## config.mk

```make
export PLATFORM = ihp-sg13g2
export DESIGN_NAME = bcd_display_controller
export DESIGN_NICKNAME = d
export VERILOG_FILES = /design/src/rtl/bcd_display_controller.sv
export SDC_FILE = /design/constraint.sdc
export NUM_CORES = 1
export LEC_CHECK = 0
export BUFFER_PORTS_ARGS = -buffer_cell sg13g2_buf_2
export CAP_MARGIN = 15
export CORE_UTILIZATION = 50
export CTS_CLUSTER_SIZE = 7
export DETAILED_ROUTE_END_ITERATION = 8
export PLACE_DENSITY = 0.71
export SLEW_MARGIN = 20
export SYNTH_ARGS = -nofsm -noshare
export SYNTH_HDL_FRONTEND = slang
export SYNTH_SLANG_ARGS = --single-unit
```

## constraint.sdc

```tcl
create_clock -name clk -period 1.3 [get_ports clk]
set_input_delay 0.26 -clock clk [delete_from_list [all_inputs] [get_ports clk]]
set_output_delay 0.26 -clock clk [all_outputs]
set_load 0.01 [all_outputs]
```

## src/rtl/bcd_display_controller.sv

```systemverilog
// Binary-to-BCD display front end: sequential double-dabble conversion with
// leading-zero blanking, overflow saturation, low-value blink and lamp test.
module bcd_display_controller #(
   parameter int BIN_W      = 12,
   parameter int DIGITS     = 4,
   parameter int BLINK_HALF = 25000000,
   parameter int WARN_LEVEL = 10,
   parameter int LZ_BLANK   = 1
) (
   input  logic                  clk,
   input  logic                  resetN,
   input  logic [BIN_W-1:0]      value,
   input  logic                  load,
   input  logic                  lampTestReq,
   output logic                  busy,
   output logic                  digitsValid,
   output logic [4*DIGITS-1:0]   hexDigits,
   output logic [DIGITS-1:0]     digitBlankN,
   output logic                  overflow,
   output logic                  LampTest,
   output logic                  darkN
);

   // state   | meaning
   // S_IDLE  | waiting for load
   // S_SHIFT | one shift-and-add-3 step per cycle, BIN_W steps
   // S_DONE  | publish result; restart at once if a load is pending
   typedef enum logic [1:0] {S_IDLE, S_SHIFT, S_DONE} state_t;

   localparam int SW = 4*DIGITS + 4;
   localparam int CW = $clog2(BIN_W + 1);
   localparam int BW = $clog2(BLINK_HALF + 1);

   function automatic logic [63:0] pow10(input int n);
      logic [63:0] p;
      p = 64'd1;
      for (int i = 0; i < n; i++) p = p * 64'd10;
      return p;
   endfunction

   localparam logic [63:0] LIMIT    = pow10(DIGITS);
   localparam logic [63:0] WARN_LIM = 64'(WARN_LEVEL);

   state_t                r_state, w_state_n;
   logic [BIN_W-1:0]      r_bin, r_cap_val, r_pend_val, w_cap_val;
   logic [SW-1:0]         r_bcd, w_adj;
   logic [SW+BIN_W-1:0]   w_sh;
   logic [CW-1:0]         r_cnt;
   logic                  r_cap_ovf, r_pend;
   logic [4*DIGITS-1:0]   r_hex;
   logic [DIGITS-1:0]     r_blank, w_lz;
   logic                  r_ovf, r_valid, r_lamp, r_dark;
   logic                  r_res_zero, r_res_warn;
   logic [BW-1:0]         r_blink_cnt, w_blink_cnt_n;
   logic                  r_phase, w_phase_n;
   logic                  w_capture, w_done, w_res_zero_n, w_res_warn_n, w_enter, w_dark_n;

   always_ff @(posedge clk or negedge resetN) begin
      if (!resetN) r_state <= S_IDLE;
      else         r_state <= w_state_n;
   end

   always_comb begin
      w_state_n = r_state;
      case (r_state)
         S_IDLE:  if (load) w_state_n = S_SHIFT;
         S_SHIFT: if (r_cnt == CW'(BIN_W-1)) w_state_n = S_DONE;
         S_DONE:  w_state_n = (load || r_pend) ? S_SHIFT : S_IDLE;
         default: w_state_n = S_IDLE;
      endcase
   end

   always_comb begin
      busy = (r_state != S_IDLE);
   end

   assign w_done    = (r_state == S_DONE);
   assign w_capture = ((r_state == S_IDLE) && load) || (w_done && (load || r_pend));
   // A load arriving in the DONE cycle is newer than anything pending.
   assign w_cap_val = load ? value : r_pend_val;

   always_comb begin
      w_adj = r_bcd;
      for (int i = 0; i <= DIGITS; i++)
         if (r_bcd[4*i +: 4] >= 4'd5) w_adj[4*i +: 4] = r_bcd[4*i +: 4] + 4'd3;
   end

   assign w_sh = {w_adj, r_bin} << 1;

   always_comb begin
      logic v_acc;
      v_acc = 1'b0;
      w_lz  = '0;
      for (int i = DIGITS-1; i >= 0; i--) begin
         v_acc   = v_acc | (r_bcd[4*i +: 4] != 4'd0);
         w_lz[i] = v_acc | (i == 0);
      end
   end

   always_ff @(posedge clk or negedge resetN) begin
      if (!resetN) begin
         r_bin      <= '0;
         r_bcd      <= '0;
         r_cnt      <= '0;
         r_cap_val  <= '0;
         r_cap_ovf  <= 1'b0;
         r_pend     <= 1'b0;
         r_pend_val <= '0;
      end else begin
         if (w_capture) begin
            r_bin     <= w_cap_val;
            r_bcd     <= '0;
            r_cnt     <= '0;
            r_cap_val <= w_cap_val;
            r_cap_ovf <= (64'(w_cap_val) >= LIMIT);
         end else if (r_state == S_SHIFT) begin
            r_bcd <= w_sh[SW+BIN_W-1:BIN_W];
            r_bin <= w_sh[BIN_W-1:0];
            r_cnt <= r_cnt + CW'(1);
         end
         if (w_done) begin
            r_pend <= 1'b0;
         end else if (load && (r_state == S_SHIFT)) begin
            r_pend     <= 1'b1;
            r_pend_val <= value;
         end
      end
   end

   assign w_res_zero_n = w_done ? (r_cap_val == '0) : r_res_zero;
   assign w_res_warn_n = w_done ? (!r_cap_ovf && (r_cap_val != '0) && (64'(r_cap_val) <= WARN_LIM))
                                : r_res_warn;
   assign w_enter      = w_done && w_res_warn_n && !r_res_warn;

   always_comb begin
      w_blink_cnt_n = r_blink_cnt + BW'(1);
      w_phase_n     = r_phase;
      if (w_enter) begin
         w_blink_cnt_n = '0;
         w_phase_n     = 1'b0;
      end else if (r_blink_cnt == BW'(BLINK_HALF-1)) begin
         w_blink_cnt_n = '0;
         w_phase_n     = ~r_phase;
      end
   end

   // darkN is computed from next-cycle result state so it lands with digitsValid.
   assign w_dark_n = lampTestReq || (!w_res_zero_n && (!w_res_warn_n || !w_phase_n));

   always_ff @(posedge clk or negedge resetN) begin
      if (!resetN) begin
         r_hex       <= '0;
         r_blank     <= '0;
         r_ovf       <= 1'b0;
         r_valid     <= 1'b0;
         r_lamp      <= 1'b0;
         r_dark      <= 1'b0;
         r_res_zero  <= 1'b1;
         r_res_warn  <= 1'b0;
         r_blink_cnt <= '0;
         r_phase     <= 1'b0;
      end else begin
         r_valid     <= w_done;
         r_lamp      <= lampTestReq;
         r_dark      <= w_dark_n;
         r_res_zero  <= w_res_zero_n;
         r_res_warn  <= w_res_warn_n;
         r_blink_cnt <= w_blink_cnt_n;
         r_phase     <= w_phase_n;
         if (w_done) begin
            r_hex   <= r_cap_ovf ? {DIGITS{4'h9}} : r_bcd[4*DIGITS-1:0];
            r_blank <= (r_cap_ovf || (LZ_BLANK == 0)) ? '1 : w_lz;
            r_ovf   <= r_cap_ovf;
         end
      end
   end

   assign digitsValid = r_valid;
   assign hexDigits   = r_hex;
   assign digitBlankN = r_blank | {DIGITS{r_lamp}};
   assign overflow    = r_ovf;
   assign LampTest    = r_lamp;
   assign darkN       = r_dark;

endmodule

```

Yosys cells after proc, flatten, opt, wreduce, memory -nomap -nowiden
Cells that the tools add are included.
Word-level totals
  flip-flop bits (word level): 114
  bits of input ports: 16
  output and inout port bits: 25
  logic and storage cells: 90
Operators by class
  $add $sub $neg: 7
  order comparisons: 6
  equal/unequal tests: 6
  mux-type cells: 24
  bitwise operators: 5
  reduce and logical (&&, ||, !) cells: 26
Operators with widths (number)
  $mux W25: 2
  $mux W20: 2
  $mux W12: 3
  $add A25 B1 Y25 const B: 1
  $eq A25 B25 Y1 const B: 1
  $mux W4: 6
  $ge A4 B3 Y1 const B: 5
  $add A4 B2 Y4 const B: 4
  $le A12 B4 Y1 const B: 1
  $logic_not A12 Y1: 1
  $reduce_bool A12 Y1: 1
  $reduce_bool A4 Y1: 3
  $logic_and A1 B1 Y1: 7
  $mux W1: 7
  $pmux W2 S3: 1
  $reduce_bool A2 Y1: 3
  $add A4 B1 Y4 const B: 1
  $eq A4 B4 Y1 const B: 1
  $logic_not A1 Y1: 4
  $logic_or A1 B1 Y1: 4
  $mux W2: 2
  $ne A2 B2 Y1 const B: 2
  $or A4 B4 Y4: 1
  $reduce_and A2 Y1: 2
  other kinds (7): 9

Depth between registers and ports, before layout
Gate-level depths: netlist of the first run.
  depth in word-level cells: 10
  depth in mapped cells: 8
  mapped depth without buffers: 5

Worst setup path before layout of the first run
Ideal clock, no wire load.
  kind: reg2reg
  from: register r_blink_cnt[0]
  to: register r_blink_cnt[20]
  library setup time: 120 ps
  data arrival time: 1085 ps
  required time: 1180 ps
  slack: 95 ps
  stages on the path, launching flop included: 8
  path buffers: 2
  clock period less this slack: 1205 ps
  cells stage by stage: dfrbpq_1 > nand4_1 > buf_4 > nor4_2 > buf_8 > nand4_1 > xor2_1 > nor2_2
Between the ends
  longest elaborated chain between the ends: 3
  elaborated cells between the ends (all ways): 4
  those cells by class: add/sub: 1; eq/ne: 1; mux: 2
RTL lines
  start: declaration: line 54  | logic [BW-1:0] r_blink_cnt, w_blink_cnt_n;
  start signal: assignment: line 168  | r_blink_cnt <= w_blink_cnt_n;
  $add A25 B1 Y25 or $eq A25 B25 Y1 (tied branches): line 136, 141
  $mux W25 (*): line 141  | end else if (r_blink_cnt == BW'(BLINK_HALF-1)) begin
  $mux W25 (*): line 138  | if (w_enter) begin
  named net w_blink_cnt_n[20]: line 54
The timed path passes the listed nets; every way through them passes the cells marked *.
A chain may end at the register's enable or synchronous reset.

Worst setup path in the final report of the first run
  from: register r_blink_cnt[11]
  to: register r_blink_cnt[23]
The elaborated chain is that of the path after synthesis.

==> summary.md, run 1 <==
| Metric | Value |
|---|---|
| Outcome | finished, violations left |
| Violations in the final reports | max-fanout violations |
| Part of the cycle the worst path needs | a little over nine tenths |
| Number of clock sinks | between 100 and 150 |
| Chip Width | 170 um |
| Top-Level Pins | slightly above 40 |
| Remaining antenna violation count | 0 |
| Critical Setup Path Class | flop to flop |
| Area inside the core boundary | approximately 18000 um^2 |
| Distinct cell type count of the synthesized netlist | 30 |
| Setup violation total in the final timing report | 0 |
| Worst IR Drop VDD | 0.0187 V |
| Mean instance size in the synthesized netlist | roughly 19 um^2 |
| Part of the Yosys area used for sequential elements | just under 60% |
| Tap cells | 0 |
| Vias post-DR | about 3.5k |
| Global-route wire length before repair | approximately 23 mm |
| Filler-free cell count of the finished design | between 500 and 600 |
| Leakage dissipation | 531 nW |
| Setup repair after global routing missed its margin | true |
| Fill count | 951 |
| Worst Max-Slew Pin Slew | approximately 240 ps |
| Total half-perimeter wirelength after legalization and detailed placement | between 10 and 15 mm |
| Worst slew margin relative to its limit | between 90% and 100% |
| GRT overflow | 0 |
| Drt via density | just over 6 |
| Required arrival time at the worst endpoint | about 1500 ps |
| Switch share | between 20 and 25% |
| Fin nets | 585 |
| Data arrival, critical path | roughly 1400 ps |
| Fin. max-slew vios | 0 |
| Multi-input gate area | roughly 3300 um^2 |
| Start of the worst register-to-register path | r_blink_cnt[11] |
| Via count of the first global-routing pass | about 3.8k |
| Metal4 wirelength from detailed routing | roughly 130 um |
| Inst Count DP | 545 |
| Number of clock buffers inserted by TritonCTS | 17 |
| Maximum clock path buffer count | 2 |
| Full die area | 28900 um^2 |
| TritonCTS clock tree | done |
| DRC violations left | 0 |
| Drt initial violations | 190 |
| Number of warnings printed during yosys synthesis | 1 |
| Largest driver fanout on the critical path | 8 |
| Number of nets produced by synthesis | roughly 500 |
| Power density cells | 1020 nW/um^2 |
| Number of buffers added on ports | 39 |
| Clock Tree Root | buf_4 |
| Vertical die dimension | between 150 and 200 um |
| Min setup slack post-route | 74.6 ps |
| Metal3 wire length | approximately 6.1 mm |
| CTS clk-pin slew, worst paths | roughly 40 ps |
| Count of endpoints failing hold in the final timing report | 0 |
| Longest individual stage delay on the worst path | between 200 and 250 ps |
| Startpoint kind of the worst setup timing path | flop |
| Cell count after synthesis | 479 |
| Starting density of the core | between 50% and 60% |
| Startpoint of the lowest-slack hold path | lampTestReq |
| Worst Hold Class | primary input to flop |
| Max-fanout violation count | 1 |
| Sequential cell area | around 5400 um^2 |
| Wire length reported by the detailed router | around 14 mm |
| Insertion delay of the later-clocked pin in the worst-skew pair | approximately 340 ps |
| Combinational share of power | about a fifth |
| Flop and latch count out of synthesis | between 100 and 150 |
| Post-synth design cell area | 9110 um^2 |
| Setup crit start | r_blink_cnt[11] |
| Fraction of layout cells with a size suffix above 1 | about 14% |
| Net switching component of the power | 0.00226 W |
| CP cell instances | nand4_1 -> buf_1 -> nor2_2 -> nand4_1 -> xor2_1 -> nor2_1 |
| Most used flip-flop cell after synthesis | dfrbpq_1 |
| Rows | 35 |
| Length of routed wiring on Metal2 | 7.44 mm |
| Skew final | between 3 and 4 ps |
| Slowest stage cell, crit path | dfrbpq_1 |
| Placer's final routability congestion estimate | between 0.4 and 0.5 |
| Maximum number of pins on one net before global-route repair | 17 |
| Fraction of power consumed by the clock network | between 10% and 20% |
| Layout area overhead | 11.5% |
| Setup WS pre-CTS | about 34 ps |
| Critical Path Sink Type | flop |
| Cell Int Power | ~0.008 W |
| Gr usage total | 6.72% |
| Total number of H-tree levels | 4 |
| TritonRoute pass-1 iters | 4 |
| Part of the total power dissipated in sequential elements | between 60 and 70% |
| Tmin final | approximately 1200 ps |
| Total inserted antenna cells | 0 |
| Average wire length per cell after detail routing | 24.0 um |
| Initial antenna violation count | 0 |
| Most common cell on crit path | nand4_1 |
| Achievable frequency | 816 MHz |
| Highest Signal Layer | Metal4 |
| Count of maximum capacitance violations | 0 |
worst paths after layout:
| kind | end | slack (ps) | depth (start not counted) |
|---|---|---|---|
| setup / recovery | r_blink_cnt[23] | 70 | 6 |
| hold / removal | LampTest | 40 | 1 |
| setup reg to reg | r_blink_cnt[23] | 70 | 6 |
| hold reg to reg | r_blank[0] | 280 | 1 |
| max in group asynchronous | r_blink_cnt[12] | 700 | 3 |
| min in group asynchronous | r_pend_val[7] | 160 | 1 |
critical path: cells and delay by family, from the launching register on:
family                    cells  cell delay (ps)
and+or+nand+nor               4              610
DFF                           1              230
xor gates and xnor gates      1              140
buffers and inverters         1              120
through the flow:
step / total power [W] / utilization (%) / TNS [ps] / instance area [um^2] / hold WS, ps
3_5_place_dp: 0.00871 / 54.5 / 0 / 9690 / 274
4_1_cts: 0.0104 / 56.8 / 0 / 10100 / 27.6
6_report: 0.0103 / 57.1 / 0 / 10200 / 41.9
3_3_place_gp: 0.00859 / 54.5 / 0 / 9690 / 271
5_1_grt: 0.0109 / 57.1 / -129 / 10200 / 6.82
2_1_floorplan: 0.00796 / - / 0 / 9110 / 261
layer usage:
layer | vias up | GRT usage (%)
Metal1 | 1885 | -
Metal2 | 1614 | 16.6
Metal3 | 37 | 10.9
Metal4 | 0 | 0
Metal5 | - | 0
power by group through the flow:
stage / clock network [W] / registers [W] / logic (W)
2_1_floorplan: 0 / 0.00650 / 0.00147
3_3_place_gp: 0 / 0.00662 / 0.00198
3_5_place_dp: 0 / 0.00666 / 0.00206
4_1_cts: 0.00174 / 0.00661 / 0.00206
5_1_grt: 0.00186 / 0.00671 / 0.00231
6_report: 0.00169 / 0.00661 / 0.00205
logic make-up (layout without fill, tap and decap cells):
kind of cell | Yosys count | in the layout | synth area share [%]
mux | 28 | 28 | 5.58
simple gates | 170 | 170 | 16.3
other cells | 1 | 1 | 0.0797
xor+xnor | 31 | 31 | 4.94
compound gates | 80 | 80 | 9.32
flops | 110 | 110 | 59.2
buf+inv | 59 | 149 | 4.62
state kept, by name, summed over array words and instances (netlist names):
name	count
LampTest	1
darkN	1
digitsValid	1
hexDigits	16
r_bcd	16
r_bin	12
r_blank	4
r_blink_cnt	25
r_cap_val	12
r_cnt	4
r_pend	1
r_pend_val	12
r_phase	1
r_res_warn	1
r_res_zero	1
r_state	2
Yosys cell counts (13+ instances only):
cell        n  area share (%)
dfrbpq_1  110              59
nor2_1     52             4.1
nand3_1    16             1.6
a21o_1     13             1.8
mux2_1     28             5.6
xor2_1     22             3.5
nor2b_1    14             1.4
nand2_1    26             2.1
o21ai_1    29             2.9
a21oi_1    20             2.0
buf_1      23             1.8
inv_1      27             1.6
area by class of cell:
type / instances / share of cell area, %
clock buffer: 17 / 3.86
clock inverter: 2 / 0.107
inverter: 27 / 1.45
multi-input combinational: 309 / 32.5
sequential: 110 / 53.1
tie: 1 / 0.0715
timing repair buffer: 103 / 8.95
layout by cell type (no fill, tap or decap), types with 6 or more instances in the layout:
cell type and count:
dfrbpq_1 110, nor2_1 52, buf_2 50, buf_1 47, inv_1 29, o21ai_1 29
mux2_1 28, nand2_1 26, xor2_1 22, a21oi_1 20, buf_8 19, nand3_1 16
nor2b_1 14, a21o_1 13, a221oi_1 12, nand4_1 11, nand2b_1 10, or2_1 9
and2_1 9, xnor2_1 9, nor3_1 6, a22oi_1 6
repair_timing:
item	CTS	global route
gates resized for setup	0	4
setup endpoints to repair	0	15
hold buffers	0	0
setup buffers	0	5
No activity file was read; power rests on OpenSTA's default activity.
==> inputs of run 2 (changes only) <==
--- a/config.mk
+++ b/config.mk
@@ -7,6 +7,7 @@
 export LEC_CHECK = 0
 export BUFFER_PORTS_ARGS = -buffer_cell sg13g2_buf_2
 export CAP_MARGIN = 15
+export CORE_MARGIN = 20
 export CORE_UTILIZATION = 50
 export CTS_CLUSTER_SIZE = 7
 export DETAILED_ROUTE_END_ITERATION = 8
==> run 2 against run 1 <==
  * The run still ends with max-fanout violations unresolved
  * Clock power hardly changed
  * Clock skew grew 1.8 ps
  * Utilization increased by 1.7 points
  * Register-to-register slack barely moved
  * Sequential power is essentially flat
==> summary.md, run 2 (synthesis results as in run 1) <==
| Metric | Value |
|---|---|
| Global-route wire length before repair | 22.4 mm (was 22.6 mm) |
| CP bufs+invs | 2 (was 1) |
| Top-Level Pins | 41 (unchanged) |
| CTS clk-pin slew, worst paths | 40 ps (about the same) |
| CP cell instances | nand4_1 -> nor4_2 -> buf_4 -> buf_8 -> nand3_1 -> xor2_1 -> nor2_1 (was nand4_1 -> buf_1 -> nor2_2 -> nand4_1 -> xor2_1 -> nor2_1) |
| Starting density of the core | 52.7% (was 51.2%) |
| Fin. max-slew vios | 0 (unchanged) |
| Gr usage total | 6.23% (was 6.72%) |
| Tap cells | 0 (unchanged) |
| Fin nets | 584 (was 585) |
| Setup WS pre-CTS | 43.2 ps (was 34.1 ps) |
| Full die area | 30600 um^2 (was 28900 um^2) |
| Layout area overhead | 11.5% (about the same) |
| Required arrival time at the worst endpoint | 1510 ps (about the same) |
| Vias post-DR | 3500 (was 3536) |
| Fin area | 10200 um^2 (about the same) |
| Post-CTS Hold Fix Bufs | 0 (unchanged) |
| GRT overflow | 0 (unchanged) |
| Drt initial violations | 148 (was 190) |
| Rows | 34 (was 35) |
| Remaining antenna violation count | 0 (unchanged) |
| Cell area after placement | 9690 um^2 (about the same) |
| Count of maximum capacitance violations | 0 (unchanged) |
| Vertical die dimension | 175 um (was 170 um) |
| Drt via density | 6.16 (was 6.21) |
| Placer's final routability congestion estimate | 0.495 (was 0.479) |
| Tmin final | 1230 ps (about the same) |
| Maximum clock path buffer count | 2 (unchanged) |
| Worst slew margin relative to its limit | 88.6% (was 90.5%) |
| Area inside the core boundary | 17300 um^2 (was 17800 um^2) |
| Total half-perimeter wirelength after legalization and detailed placement | 10.6 mm (was 10.4 mm) |
| Worst IR Drop VDD | 0.0210 V (was 0.0187 V) |
| Worst Hold Class | primary input to flop (unchanged) |
| Part of the cycle the worst path needs | 94.9% (was 94.3%) |
| Violations in the final reports | max-fanout violations (unchanged) |
| Largest driver fanout on the critical path | 6 (was 8) |
| TritonCTS clock tree | done (unchanged) |
| Critical Path Sink Type | flop (unchanged) |
| Setup repair after global routing missed its margin | true (unchanged) |
| Register containing the most flip-flops in the final layout | r_blink_cnt (unchanged) |
| Achievable frequency | 810 MHz (was 816 MHz) |
| Average wire length per cell after detail routing | 24.1 um (was 24.0 um) |
| Number of clock buffers inserted by TritonCTS | 17 (unchanged) |
| Chip Width | 175 um (was 170 um) |
| Power density cells | 1020 nW/um^2 (about the same) |
| Insertion delay of the later-clocked pin in the worst-skew pair | 330 ps (was 340 ps) |
| Initial antenna violation count | 0 (unchanged) |
| Outcome | finished, violations left (unchanged) |
| Total inserted antenna cells | 0 (unchanged) |
| Most used cells in the layout excluding fill and tap cells | dfrbpq_1 (105), buf_2 (53), nor2_1 (52) (was dfrbpq_1 (110), nor2_1 (52), buf_2 (50)) |
| Data arrival, critical path | 1450 ps (was 1440 ps) |
| Max-fanout violation count | 1 (unchanged) |
| Skew final | 5.27 ps (was 3.49 ps) |
| Number of clock sinks | 110 (unchanged) |
| Count of endpoints failing hold in the final timing report | 0 (unchanged) |
| Setup violation total in the final timing report | 0 (unchanged) |
| TritonRoute pass-1 iters | 4 (unchanged) |
| Fraction of layout cells with a size suffix above 1 | 15.1% (was 14.1%) |
| Number of flip-flops under the largest register name | 25 (unchanged) |
| Clock Tree Root | buf_4 (unchanged) |
| Critical Setup Path Class | flop to flop (unchanged) |
| Startpoint kind of the worst setup timing path | flop (unchanged) |
| Number of buffers added on ports | 39 (unchanged) |
| Total number of H-tree levels | 4 (unchanged) |
| Via count of the first global-routing pass | 3746 (was 3773) |
| Longest individual stage delay on the worst path | 250 ps (was 230 ps) |
| Hold Slack | 31.9 ps (was 41.9 ps) |
| Cell family with most CP delay | simple AND/OR/NAND/NOR gates (unchanged) |
| Wire length reported by the detailed router | 13.7 mm (was 13.6 mm) |
| Worst Max-Slew Pin Slew | 287 ps (was 238 ps) |
| Slowest stage cell, crit path | nor4_2 (was dfrbpq_1) |
| Maximum number of pins on one net before global-route repair | 17 (unchanged) |
| DRC violations left | 0 (unchanged) |
| Min setup slack post-route | 65.8 ps (was 74.6 ps) |
| Most common library cell in the layout ignoring fill and taps | dfrbpq_1 (unchanged) |
| Leakage dissipation | 502 nW (was 531 nW) |
[run 2: changes by cell type in the layout (fill, tap and decap cells not counted)]
cell	delta
dfrbpq_2	+5
dfrbpq_1	-5
buf_1	-3
buf_8	+1
nor4_1	+1
buf_4	-2
buf_2	+3
nor4_2	-1
[run 2: cell type report]
| class | instances | area [um^2] |
|---|---|---|
| Multi-Input combinational cell | 309 | 3290 |
| Tie cell | 1 | 7.26 |
| Sequential cell | 110 | 5400 |
| Fill cell | 891 | 7120 |
| Inverter | 27 | 147 |
| Clock inverter | 2 | 10.9 |
| Clock buffer | 17 | 392 |
| Timing Repair Buffer | 102 | 909 |
[run 2: timing repair]
action / in CTS / in global routing
setup buffers: 0 / 4
resized for setup: 0 / 6
setup endpoints to repair: 0 / 9
[run 2: where the power goes]
| part | switching (W) | internal, W |
|---|---|---|
| sequential | 0.000469 | 0.00612 |
| clock | 0.000755 | 0.000933 |
| combinational | 0.00102 | 0.00102 |
| total | 0.00225 | 0.00807 |
[run 2: worst paths after layout]
kind                       cells after the start            from              end  slack [ps]
max                                            7  r_blink_cnt[3]  r_blink_cnt[13]          70
min                                            1     lampTestReq         LampTest          30
max reg2reg                                    7  r_blink_cnt[3]  r_blink_cnt[13]          70
min reg2reg                                    2   hexDigits[14]    hexDigits[14]         290
max in group asynchronous                      3          resetN    r_cap_val[11]         710
min in group asynchronous                      1          resetN    r_pend_val[7]         180
[run 2: stage by stage]
stage | setup TNS [ps] | cells | total power, W | util [%]
5_1_grt | -26.7 | 568 | 0.0108 | 58.8
6_report | 0 | 568 | 0.0103 | 58.8
3_5_place_dp | 0 | 545 | 0.00869 | 56.1
3_3_place_gp | 0 | 545 | 0.00856 | 56.1
2_1_floorplan | 0 | 479 | 0.00796 | -
4_1_cts | 0 | 564 | 0.0104 | 58.4
[run 2: worst register-to-register path, stage by stage (launching register included)]
cell	delay (ps)
dfrbpq_2	190
nand4_1	160
nor4_2	250
buf_4	180
buf_8	80
nand3_1	90
xor2_1	110
nor2_1	50
[run 2: routing by layer]
metal | wire (um) | share of wire [%] | track usage, % | vias to the layer above
Metal3 | 6270 | 46 | 10.5 | 57
Metal5 | 0 | 0 | 0 | -
Metal2 | 7180 | 52 | 14.8 | 1561
Metal1 | - | - | - | 1882
Metal4 | 250 | 1.8 | 0 | 0
